==> config.mk <==
export PLATFORM = ihp-sg13g2
export DESIGN_NAME = hilo_unit
export DESIGN_NICKNAME = d
export VERILOG_FILES = /design/src/rtl/hilo_unit_pkg.sv /design/src/rtl/hilo_unit_slot.sv /design/src/rtl/hilo_unit.sv
export SDC_FILE = /design/constraint.sdc
export NUM_CORES = 1
export LEC_CHECK = 0
export ABC_CLOCK_PERIOD_IN_PS = 6300
export BUFFER_PORTS_ARGS = -buffer_cell sg13g2_buf_4
export CAP_MARGIN = 20
export CORE_MARGIN = 20
export CORE_UTILIZATION = 47
export DETAILED_ROUTE_END_ITERATION = 8
export HOLD_SLACK_MARGIN = 0.1
export PLACE_DENSITY_LB_ADDON = 0.12
export RECOVER_POWER = 100
export SLEW_MARGIN = 25
export SYNTH_ARGS = -nofsm -noshare
export SYNTH_HDL_FRONTEND = slang
export SYNTH_SLANG_ARGS = --single-unit
==> constraint.sdc <==
create_clock -name clk -period 6.3 [get_ports clk]
set_input_delay 0 -clock clk [delete_from_list [all_inputs] [get_ports clk]]
set_output_delay 0 -clock clk [all_outputs]
set_load 0.005 [all_outputs]
==> src/rtl/hilo_unit_pkg.sv <==
// Shared definitions for the HI/LO register block: bus widths, R-type funct
// codes for the HI/LO instructions and the tracking FSM state encoding.
package hilo_unit_pkg;

   localparam int unsigned DATA_BUS       = 32;
   localparam int unsigned MULT_DIV_BUS   = 64;
   localparam int unsigned FUNCT_BUS      = 6;
   localparam int unsigned HILO_STATE_BUS = 2;

   localparam logic [FUNCT_BUS-1:0] FUNCT_MFHI  = 6'b010000;
   localparam logic [FUNCT_BUS-1:0] FUNCT_MTHI  = 6'b010001;
   localparam logic [FUNCT_BUS-1:0] FUNCT_MFLO  = 6'b010010;
   localparam logic [FUNCT_BUS-1:0] FUNCT_MTLO  = 6'b010011;
   localparam logic [FUNCT_BUS-1:0] FUNCT_MULT  = 6'b011000;
   localparam logic [FUNCT_BUS-1:0] FUNCT_MULTU = 6'b011001;
   localparam logic [FUNCT_BUS-1:0] FUNCT_DIV   = 6'b011010;
   localparam logic [FUNCT_BUS-1:0] FUNCT_DIVU  = 6'b011011;

   typedef enum logic [HILO_STATE_BUS-1:0] {
      HILO_IDLE = 2'd0,
      HILO_WAIT = 2'd1,
      HILO_HOLD = 2'd2
   } hilo_state_t;

   function automatic logic is_mult_div(input logic [FUNCT_BUS-1:0] f);
      return (f == FUNCT_MULT) || (f == FUNCT_MULTU) ||
             (f == FUNCT_DIV)  || (f == FUNCT_DIVU);
   endfunction

endpackage

==> src/rtl/hilo_unit_slot.sv <==
// hilo_slot: one pipeline register carrying a pending HI/LO write.
// Ports: clk/rst; clear kills the entry (wins over hold); hold keeps the
// current entry; otherwise d_* is loaded. q_* is the registered entry.
module hilo_slot
   import hilo_unit_pkg::*;
(
   input  logic                clk,
   input  logic                rst,
   input  logic                clear,
   input  logic                hold,
   input  logic                d_valid,
   input  logic                d_hi_we,
   input  logic                d_lo_we,
   input  logic [DATA_BUS-1:0] d_hi,
   input  logic [DATA_BUS-1:0] d_lo,
   output logic                q_valid,
   output logic                q_hi_we,
   output logic                q_lo_we,
   output logic [DATA_BUS-1:0] q_hi,
   output logic [DATA_BUS-1:0] q_lo
);

   always_ff @(posedge clk or posedge rst) begin
      if (rst) begin
         q_valid <= 1'b0;
         q_hi_we <= 1'b0;
         q_lo_we <= 1'b0;
         q_hi    <= '0;
         q_lo    <= '0;
      end else if (clear) begin
         q_valid <= 1'b0;
         q_hi_we <= 1'b0;
         q_lo_we <= 1'b0;
         q_hi    <= '0;
         q_lo    <= '0;
      end else if (!hold) begin
         q_valid <= d_valid;
         q_hi_we <= d_hi_we;
         q_lo_we <= d_lo_we;
         q_hi    <= d_hi;
         q_lo    <= d_lo;
      end
   end

endmodule

==> src/rtl/hilo_unit.sv <==
// hilo_unit: HI/LO architectural registers for the EX stage.
// Ports: clk, rst (async, active-high); flush kills EX/MEM state; stall_all
// freezes the pipeline; funct/mt_data describe the EX instruction; md_done/
// md_result is the mult/div completion interface. Outputs: stall_req holds
// EX while a mult/div is in flight, read_data is the forwarded MFHI/MFLO
// value, hi/lo are the architectural registers.
module hilo_unit
   import hilo_unit_pkg::*;
#(
   parameter logic [DATA_BUS-1:0] kResetValue = 32'h0
) (
   input  logic                    clk,
   input  logic                    rst,
   input  logic                    flush,
   input  logic                    stall_all,
   input  logic [FUNCT_BUS-1:0]    funct,
   input  logic [DATA_BUS-1:0]     mt_data,
   input  logic                    md_done,
   input  logic [MULT_DIV_BUS-1:0] md_result,
   output logic                    stall_req,
   output logic [DATA_BUS-1:0]     read_data,
   output logic [DATA_BUS-1:0]     hi,
   output logic [DATA_BUS-1:0]     lo
);

   hilo_state_t state, state_nxt;
   logic [MULT_DIV_BUS-1:0] hold_buf;
   logic                    latch_hold;

   logic                push_valid, push_hi_we, push_lo_we;
   logic [DATA_BUS-1:0] push_hi, push_lo;

   logic                mem_valid, mem_hi_we, mem_lo_we;
   logic [DATA_BUS-1:0] mem_hi, mem_lo;
   logic                wb_valid, wb_hi_we, wb_lo_we;
   logic [DATA_BUS-1:0] wb_hi, wb_lo;

   always_ff @(posedge clk or posedge rst) begin
      if (rst) state <= HILO_IDLE;
      else     state <= state_nxt;
   end

   always_comb begin
      state_nxt  = state;
      stall_req  = 1'b0;
      latch_hold = 1'b0;
      push_valid = 1'b0;
      push_hi_we = 1'b0;
      push_lo_we = 1'b0;
      push_hi    = '0;
      push_lo    = '0;
      case (state)
         HILO_IDLE: begin
            if (!flush && is_mult_div(funct)) begin
               // A done pulse in the issue cycle completes immediately.
               stall_req = !md_done;
               if (!md_done) begin
                  state_nxt = HILO_WAIT;
               end else if (!stall_all) begin
                  push_valid = 1'b1;
                  push_hi_we = 1'b1;
                  push_lo_we = 1'b1;
                  {push_hi, push_lo} = md_result;
               end else begin
                  latch_hold = 1'b1;
                  state_nxt  = HILO_HOLD;
               end
            end else if (!flush && !stall_all &&
                         (funct == FUNCT_MTHI || funct == FUNCT_MTLO)) begin
               push_valid = 1'b1;
               push_hi_we = (funct == FUNCT_MTHI);
               push_lo_we = (funct == FUNCT_MTLO);
               push_hi    = mt_data;
               push_lo    = mt_data;
            end
         end
         HILO_WAIT: begin
            stall_req = !md_done;
            if (!flush && md_done) begin
               if (!stall_all) begin
                  push_valid = 1'b1;
                  push_hi_we = 1'b1;
                  push_lo_we = 1'b1;
                  {push_hi, push_lo} = md_result;
                  state_nxt  = HILO_IDLE;
               end else begin
                  latch_hold = 1'b1;
                  state_nxt  = HILO_HOLD;
               end
            end
         end
         HILO_HOLD: begin
            if (!flush && !stall_all) begin
               push_valid = 1'b1;
               push_hi_we = 1'b1;
               push_lo_we = 1'b1;
               {push_hi, push_lo} = hold_buf;
               state_nxt  = HILO_IDLE;
            end
         end
         default: state_nxt = HILO_IDLE;
      endcase
      if (flush) state_nxt = HILO_IDLE;
   end

   always_ff @(posedge clk or posedge rst) begin
      if (rst)             hold_buf <= '0;
      else if (flush)      hold_buf <= '0;
      else if (latch_hold) hold_buf <= md_result;
   end

   hilo_slot u_mem (
      .clk(clk), .rst(rst), .clear(flush), .hold(stall_all),
      .d_valid(push_valid), .d_hi_we(push_hi_we), .d_lo_we(push_lo_we),
      .d_hi(push_hi), .d_lo(push_lo),
      .q_valid(mem_valid), .q_hi_we(mem_hi_we), .q_lo_we(mem_lo_we),
      .q_hi(mem_hi), .q_lo(mem_lo)
   );

   hilo_slot u_wb (
      .clk(clk), .rst(rst), .clear(flush), .hold(stall_all),
      .d_valid(mem_valid), .d_hi_we(mem_hi_we), .d_lo_we(mem_lo_we),
      .d_hi(mem_hi), .d_lo(mem_lo),
      .q_valid(wb_valid), .q_hi_we(wb_hi_we), .q_lo_we(wb_lo_we),
      .q_hi(wb_hi), .q_lo(wb_lo)
   );

   // The register write is taken on the edge that moves MEM into WB, so a
   // result is architecturally visible two unstalled edges after issue and
   // is already committed by the time a flush could reach the WB slot.
   always_ff @(posedge clk or posedge rst) begin
      if (rst) begin
         hi <= kResetValue;
         lo <= kResetValue;
      end else if (!flush && !stall_all && mem_valid) begin
         if (mem_hi_we) hi <= mem_hi;
         if (mem_lo_we) lo <= mem_lo;
      end
   end

   logic [DATA_BUS-1:0] fwd_hi, fwd_lo;

   always_comb begin
      fwd_hi = hi;
      fwd_lo = lo;
      if (mem_valid && mem_hi_we)     fwd_hi = mem_hi;
      else if (wb_valid && wb_hi_we)  fwd_hi = wb_hi;
      if (mem_valid && mem_lo_we)     fwd_lo = mem_lo;
      else if (wb_valid && wb_lo_we)  fwd_lo = wb_lo;
      read_data = '0;
      if (funct == FUNCT_MFHI)      read_data = fwd_hi;
      else if (funct == FUNCT_MFLO) read_data = fwd_lo;
   end

endmodule
==> impl_results.md, run 1 <==
- Most common cell after layout, fill and taps aside: dfrbpq_1
- Most frequent cells in the layout: dfrbpq_1 (264), buf_1 (232), nand2_1 (136), a22oi_1 (128), mux2_1 (127)
- Max clock buf depth: 3
- Worst EP arrival: between 2 and 2.5 ns
- Max VDD drop: about 0.0054 V
- Final setup fails: 0
- Row Count: a little over 60
- Post-synthesis sequential area ratio: around half
- Synth top area cells: dfrbpq_1 (50%), mux2_1 (9.0%), a22oi_1 (5.4%), and3_1 (4.7%), nand2_1 (3.8%)
- TritonCTS buffer count: 42
- Outcome: finished clean
- Tapcells: 0
- Core area: 53790 um^2
- Final wirelength: about 62 mm
- Vias per inst: 6.482
- Htree depth: 3
- Setup tns final: 0 ns
- Final Worst Setup Slack: ~4.0 ns
- Synth top area share: between 50% and 60%
- Startpoint types: flop
- Dpl ws: ~4.1 ns
- Worst path cell trace: nand2_1 > buf_1 > buf_1 > buf_1 > mux2_1 > mux2_1 > a21o_1 > dlygate4sd2_1
- Max FO, Critical Path: 8
- Rel. slew slack: 60.88%
- Initial antenna violation count: 0
- Final Max Tran Viols: 0
- Max Cap Viol: 0
- Max Clk Rate: 437.8 MHz
- Pleak: 1567 nW
- Post-synth cell types: 30
- Final hold vios: 0
- PwrDens: roughly 130 nW/um^2
- Clock skew: roughly 0.0079 ns
- DR iter-0 viols: around 650
- Mapped Nets: approximately 1600
- Fraction of final layout cells with drive strength greater than 1: under 10%
- Slew at the pin closest to its max-slew limit: around 0.98 ns
- Final min period: approximately 2.3 ns
- Cell taking the most area after synthesis: dfrbpq_1
- Synth warn: 1
- Post-DP HPWL: just under 50 mm
- Skew-Pair Late Insertion Delay: between 0.3 and 0.4 ns
- N_diodes: 0
- Max-fanout violation count: 0
- Clock sinks: between 200 and 300
- Cell count after synthesis: 1454
- Worst Path Required: 6.30 ns
- Top_reg_cell synth: dfrbpq_1
- CP Capture Type: output port
- Mapped cell area: about 26000 um^2
- First-pass GRT wire length: roughly 94 mm
- I/O Buffers: a little over 200
- DRC Markers: 0
- Final nets: approximately 2000
- Worst hold path class: in2reg
- Gates resized, CTS repair: 0
- DIE WIDTH: 273.8 um
- # fillers: about 2800
- Initial core utilization: a little under half
- Placer congestion estimate: roughly 0.55
- Slowest stage delay, CP: between 0.3 and 0.4 ns
- Total grt overflow: 0
- CTS clk-pin slew, worst paths: about 0.030 ns
- GRT Total Usage: roughly a tenth
- Period utilization: 36.25%
- FF/Latch Area: ~13000 um^2
- CTS tree: done
- Syn Area/Cell: 17.67 um^2
- Largest net degree at the start of global routing: 9
- Power after layout: between 0.004 and 0.005 W
- Area delta synth->final: 25.59%
- Setup CP Type: reg2out
- Drt first pass iters: 4
- Number of global-route vias before repair: roughly 13000
- Critical Path Most Common Cell: buf_1
- Die Y: approximately 270 um
- Slowest cell on crit path: buf_1
- Number of synthesized register bits: about 260
- Clock root buffer master: buf_8
- I/O pin cnt: 204
- Die area: around 75000 um^2
- Multi-input gate area: 10700 um^2
- Antenna viol nets, final: 0
- Via Count: around 12000
- Routed len/inst: 32.64 um
- RSZ-0062 raised after global routing: no
[worst paths after layout]
kind | startpoint | endpoint | slack, ns | depth (start not counted)
setup / recovery | u_wb.q_valid | read_data[17] | 4.02 | 8
hold / removal | md_done | u_mem.q_valid | 0.18 | 4
setup reg to reg | state[1] | u_mem.q_lo[16] | 4.12 | 6
hold reg to reg | u_wb.q_lo[20] | u_wb.q_lo[20] | 0.29 | 2
max in group asynchronous | rst | hi[9] | 4.14 | 10
min in group asynchronous | rst | hold_buf[57] | 0.55 | 3
[layout make-up]
cell class	count	area share, %
multi-input cells	981	33.15
repair buffers	532	19.32
inverters	69	1.164
flip-flops and latches	264	40.09
clock buffers	49	6.282
[cells in the mapped netlist, types with 3 or more instances]
master      n
buf_1      66
a221oi_1   35
a21oi_1    70
a21o_1     33
mux2_1    127
buf_16      6
o21ai_1    66
a22oi_1   128
nor2_1     37
nor3_1     34
inv_1      69
and3_1     96
buf_2      48
a21oi_2    30
buf_8       6
nor4_1      3
or2_1       5
dfrbpq_1  264
nor2b_1   101
nand2_1   135
nand2b_1   70
buf_4      14
[metal layers]
metal,track usage (%),wire length (um),vias to the layer above
Metal5,0,0,-
Metal4,0.1138,1562,0
Metal3,18.05,29290,213
Metal2,25.00,31000,5875
Metal1,-,-,6195
[flip-flops by register name (all words and copies together) (netlist names), 2 cells and up]
name / cells
hold_buf: 64
hi: 32
lo: 32
u_mem.q_hi: 32
u_mem.q_lo: 32
u_wb.q_hi: 32
u_wb.q_lo: 32
state: 2
[power breakdown]
group          internal [W]  total, W  switching [W]
clock               0.00102   0.00155       0.000523
combinational      0.000185  0.000349       0.000164
sequential          0.00238   0.00242      0.0000448
[kinds of logic after synthesis]
| logic type | after synthesis | share of synthesized area (%) |
|---|---|---|
| AOI/OAI and AO/OA | 362 | 15.51 |
| DFF | 264 | 50.35 |
| muxes | 127 | 8.971 |
| buffers and inverters | 209 | 7.424 |
| and+or+nand+nor | 492 | 17.74 |
[timing repair]
item,4_1_cts,5_1_grt
setup buffers,0,0
hold endpoints to repair,139,0
hold buffers,107,0
[worst max-delay path, delay by kind of cell (launching register included)]
kind,cells,cell delay [ns]
AND/OR/NAND/NOR,1,0.20
buffers and inverters,4,1.12
multiplexers,2,0.34
AO/OA/AOI/OAI,1,0.12
flip-flops,1,0.19
[through the flow]
step	instance area, um^2	hold WS (ns)	util (%)	instances
floorplan	25690	0.1048	-	1454
global placement	28720	0.1873	53.39	1739
detailed placement	28720	0.1796	53.39	1739
CTS	32490	0.1184	60.40	1895
global route	32260	0.1706	59.98	1895
finish	32260	0.1850	59.98	1895
Note: power is estimated with default switching activity, not from simulation.
==> run 2, diff against run 1 <==
- ABC_CLOCK_PERIOD_IN_PS: 6300 -> 2300
- clock period: 6.3 -> 2.3 ns (I/O delays scaled with it)
==> run 2 against run 1 <==
  * Die area unchanged
  * Clock-buffer cell count unchanged
  * Wire length rose by 2.1%
  * Hold slack worse by 0.033 ns
==> impl_results.md, run 2 (synthesis results as in run 1) <==
- Final Max Tran Viols: 0
- Most frequent cells in the layout: dfrbpq_1 (264), buf_1 (247), nand2_1 (136), a22oi_1 (128), mux2_1 (127)
- Initial core utilization: 47.76%
- Metal3 WL: between 20 and 30 mm
- Rel. slew slack: 72.98%
- Total grt overflow: 0
- N_diodes: 0
- Worst Path Required: around 2.5 ns
- Setup CP Type: reg2reg
- DIE WIDTH: 273.8 um
- GRT busiest layer: Metal2
- Final nets: around 2000
- First-pass GRT wire length: between 90 and 100 mm
- Max VDD drop: 0.009815 V
- Skew-Pair Late Insertion Delay: approximately 0.31 ns
- Htree depth: 3
- Clock root buffer master: buf_8
- Worst r2r path cells: 6
- Final min period: slightly below 2 ns
- Max reg flops: between 60 and 70
- TritonCTS buffer count: between 40 and 50
- CP Capture Type: flop
- Die area: roughly 75000 um^2
- Worst Hold Path Cells: 5
- I/O Buffers: a little over 200
- Number of global-route vias before repair: approximately 13000
- Tapcells: 0
- Slew at the pin closest to its max-slew limit: roughly 0.68 ns
- Area delta synth->final: 26.82%
- Max Clk Rate: approximately 500 MHz
- Metal3 Use GR: between 10% and 20%
- Final setup fails: 0
- Max-fanout violation count: 0
- Row Count: 61
- Wire length on Metal2: 31.02 mm
- CTS clk-pin slew, worst paths: ~0.030 ns
- Antenna viol nets, final: 0
- Post-DP HPWL: between 50 and 60 mm
- Outcome: finished clean
- Worst Min Path Start: funct[0]
- Max clock buf depth: 3
- I/O pin cnt: around 200
- Metal2 Resource Use GR: 24.97%
- PwrDens: between 300 and 400 nW/um^2
- Most common cell after layout, fill and taps aside: dfrbpq_1
- Reg2reg end: u_mem.q_hi[29]
- Core area: 53790 um^2
- Vias per inst: between 6 and 7
- Crit Reg-Reg Startpoint: state[1]
- Post-CTS setup buffer count: 0
- Worst EP arrival: 2.14 ns
- Pleak: about 1600 nW
- Via Count: around 12000
- Final hold vios: 0
- Placer congestion estimate: about 0.55
- Die Y: around 270 um
- Max Cap Viol: 0
- Largest net degree at the start of global routing: 9
- Clock skew: roughly 0.0057 ns
- Fin cells: roughly 1900
- Fraction of final layout cells with drive strength greater than 1: 9.048%
- GRT Total Usage: between 10% and 20%
- Hold endpoint: u_mem.q_valid
- Routed len/inst: 32.85 um
- Final wirelength: about 63 mm
- Period utilization: 84.90%
- Metal4 wire length: between 2 and 2.5 mm
- Setup tns final: 0 ns
- Worst reg-to-reg setup slack: between 0.3 and 0.4 ns
- Drt first pass iters: 4
- RSZ-0062 raised after global routing: no
- Total placed cells including tap cells: around 1800
- Biggest register: hold_buf
- Max FO, Critical Path: 8
- Metal4 usage: less than 1%
- Initial antenna violation count: 1
- CTS tree: done
- Startpoint types: flop
- DR iter-0 viols: around 650
- Clock sinks: ~260
- DRC Markers: 0
- Worst hold path class: in2reg
## run 2: changes by cell type in the layout (fill, tap and decap cells not counted)
cell,before,now
a21oi_1,95,92
a21oi_2,5,8
buf_1,232,247
buf_2,0,2
buf_4,104,113
buf_8,9,10
dlygate4sd2_1,89,85
dlygate4sd3_1,107,112
nand2b_1,70,71
nand2b_2,1,0
## run 2: critical path: stages, from the launching register on
cell and delay, ns:
dfrbpq_1 0.23, or2_1 0.14, nor4_1 0.53, buf_1 0.32, a21oi_1 0.13, a22oi_1 0.09
dlygate4sd3_1 0.38
## run 2: how the worst max path moves through the flow
stage | start | cells past startpoint | slack, ns | endpoint
final | state[1] | 6 | 0.35 | u_mem.q_hi[29]
after global routing | funct[4] | 8 | 0.18 | read_data[13]
after CTS | u_mem.q_valid | 6 | 0.49 | read_data[16]
after global placement | funct[5] | 9 | 0.77 | u_mem.q_lo[16]
after detailed placement | funct[5] | 9 | 0.74 | u_mem.q_hi[12]
after floorplan | rst | 1 | 0.93 | hi[0]
## run 2: what timing repair did
action                    4_1_cts  5_1_grt
hold endpoints to repair      144        0
hold buffers                  112        0
gates resized for setup         0        0
## run 2: area by class of cell
| type | instances | area (um^2) |
|---|---|---|
| sequential | 264 | 12930 |
| inverter | 69 | 375.6 |
| timing repair buffer | 560 | 6537 |
| clock buffer | 49 | 2027 |
| fill | 2752 | 21210 |
| multi-input combinational | 981 | 10710 |
## run 2: metal layers
metal   up-vias  share of wire, %
Metal5        -             0.078
Metal4        2               3.5
Metal3      255                47
Metal2     5844                49
Metal1     6255                 -
## run 2: through the flow
step	total power [W]	worst slack [ns]	instance area, um^2	utilization (%)	hold slack, ns
CTS	0.01189	0.4859	32810	60.99	0.1240
global route	0.01211	0.1790	32580	60.57	0.1774
detailed placement	0.007591	0.7372	28950	53.82	0.1854
global placement	0.007579	0.7700	28950	53.82	0.1799
floorplan	0.007115	0.9342	25700	-	0.1048
finish	0.01183	0.3474	32580	60.57	0.1517
## run 2: power by group
part / total (W) / internal, W / switching, W
clock: 0.00422 / 0.00280 / 0.00141
sequential: 0.00664 / 0.00651 / 0.000126
combinational: 0.000975 / 0.000519 / 0.000456
==> run 3, diff against run 2 <==
- ABC_CLOCK_PERIOD_IN_PS: 2300 -> 1700
- clock period: 2.3 -> 1.7 ns (I/O delays scaled with it)
==> run 3 against run 2 <==
  * Die area unchanged
  * Clock power rose by 36%
  * Global-route usage up 0.055 points
  * Sequential share of layout area is 0.25 points lower
  * Clock skew increased by 0.0047 ns
  * Hold slack improved by 0.019 ns
  * Total power grew 36%
  * Sequential cell count unchanged
  * Setup slack got worse by 0.28 ns
  * Critical path type is now in2reg
  * Critical endpoint is now hold_buf[59]
  * Largest power group unchanged
  * Highest routed layer is now Metal4
==> impl_results.md, run 3 (synthesis results as in run 1) <==
- Drt first pass iters: 4
- Max-fanout violation count: 0
- Htree depth: 3
- Metal2 Resource Use GR: a little over a quarter
- Max FO, Critical Path: 8
- Slowest cell on crit path: nor2b_1
- Pleak: approximately 1600 nW
- Max Cap Viol: 0
- Dpl ws: 0.2481 ns
- CTS clk-pin slew, worst paths: approximately 0.03 ns
- Die Y: ~270 um
- Setup CP Type: in2reg
- Largest net degree at the start of global routing: 9
- Post-DP HPWL: between 40 and 50 mm
- Metal3 Use GR: approximately 18%
- TritonCTS buffer count: 42
- PwrDens: just under 500 nW/um^2
- Vias per inst: 6.393
- CTS tree: done
- Final min period: 1.636 ns
- Buffers & Inverters on Critical Path: 4
- Period utilization: a little over nine tenths
- Max reg flops: between 60 and 70
- RSZ-0062 raised after global routing: no
- Area delta synth->final: 27.61%
- Final wirelength: approximately 64 mm
- DIE WIDTH: roughly 270 um
- I/O Buffers: 203
- Worst path cell trace: dlygate4sd3_1 > buf_1 > nor2b_1 > and2_1 > and2_1 > buf_2 > buf_4 > mux2_1
- CP Capture Type: flop
- Placer congestion estimate: 0.5504
- Multi-input gate area: ~11000 um^2
- Final Cell Area: 32780 um^2
- Slowest stage delay, CP: approximately 0.37 ns
- Die area: 74960 um^2
- FF/Latch Area: approximately 13000 um^2
- GRT busiest layer: Metal2
- Final hold vios: 0
- Initial core utilization: between 40% and 50%
- Clock root buffer master: buf_8
- # fillers: ~2800
- DRC Markers: 0
- Most common cell after layout, fill and taps aside: dfrbpq_1
- Dpl cell area: 29120 um^2
- Rel. slew slack: between 80% and 90%
- Total placed cells including tap cells: approximately 1800
- Worst Path Required: ~1.9 ns
- Max Clk Rate: 611.4 MHz
- GRT Total Usage: a little over a tenth
- Row Count: between 60 and 70
- Max clock buf depth: 3
- Worst hold path class: in2reg
- Max VDD drop: 0.01866 V
- I/O pin cnt: about 200
- Total grt overflow: 0
- Setup tns final: 0 ns
- N_diodes: 0
- Fin cells: just under 2000
- Final Max Tran Viols: 0
- Biggest register: hold_buf
- Final nets: 2030
- Initial antenna violation count: 0
- Worst EP arrival: between 1.5 and 2 ns
- Clock skew: 0.01034 ns
- Antenna viol nets, final: 0
- Clock sinks: 264
- Critical Path Most Common Cell: and2_1
- First-pass GRT wire length: 95.44 mm
- Core area: approximately 54000 um^2
- Via Count: approximately 12000
- Final Worst Setup Slack: roughly 0.064 ns
- Worst path top cell family by delay: buffers and inverters
- Outcome: finished clean
- Number of global-route vias before repair: ~13000
- Metal4 usage: less than 1%
- Skew-Pair Late Insertion Delay: 0.31 ns
- Tapcells: 0
- Startpoint types: input pin
- Most frequent cells in the layout: dfrbpq_1 (264), buf_1 (223), buf_4 (140), nand2_1 (134), a22oi_1 (128)
- Fraction of final layout cells with drive strength greater than 1: roughly an eighth
- Routed len/inst: about 33 um
- Slew at the pin closest to its max-slew limit: ~0.4 ns
- Final setup fails: 0
- Worst Hold Slack: about 0.17 ns
- DR iter-0 viols: approximately 550
-- run 3: cell count changes in the layout (fill, tap and decap cells not counted), moves of 2 or more --
cell,previous run,this run
a21oi_1,92,81
a21oi_2,8,19
buf_1,247,223
buf_2,2,28
buf_4,113,140
buf_8,10,12
dlygate4sd2_1,85,61
dlygate4sd3_1,112,110
nand2_1,136,134
nand2_2,0,2
-- run 3: cell type report --
type | count | share of cell area, %
Clock buffer | 49 | 6.182
Inverter | 69 | 1.146
Multi-Input combinational cell | 981 | 32.92
Sequential cell | 264 | 39.45
Timing Repair Buffer | 565 | 20.31
-- run 3: final timing paths --
path                               start             to  slack [ns]  cells after the start
hold / removal                  funct[2]  u_mem.q_lo[0]        0.17                      5
min in group asynchronous            rst  u_mem.q_lo[7]        0.77                      4
hold reg to reg                   hi[16]         hi[16]        0.29                      2
setup / recovery               stall_all   hold_buf[59]        0.06                      8
max in group asynchronous            rst   hold_buf[52]        0.20                      6
setup reg to reg           u_mem.q_valid         hi[25]        0.26                      6
-- run 3: power breakdown --
part	switching, W	internal, W
Clock	0.00194	0.00379
Combinational	0.000619	0.000705
Sequential	0.000172	0.00881
-- run 3: through the flow --
stage / util (%) / total power (W)
2_1_floorplan: - / 0.009626
3_3_place_gp: 54.15 / 0.01025
3_5_place_dp: 54.15 / 0.01027
4_1_cts: 61.26 / 0.01611
5_1_grt: 60.95 / 0.01642
6_report: 60.95 / 0.01604
-- run 3: metal layers --
metal   vias to the layer above  wire length (um)
Metal1                     6270                 -
Metal4                        0              1497
Metal2                     5803             33070
Metal5                        -                 0
Metal3                      252             29040
-- run 3: worst min-delay path, cell delays in order --
cell      delay (ns)
buf_4           0.07
nand2b_1        0.08
o21ai_1         0.11
a22oi_1         0.11
a22oi_1         0.06
-- run 3: what timing repair did --
action | CTS | global route
gates cloned | 0 | 0
endpoints found under the setup margin | 1 | 23
hold buffers | 110 | 0
resized for setup | 1 | 8
setup buffers | 0 | 6
hold endpoints to repair | 140 | 0
pin swaps | 0 | 3
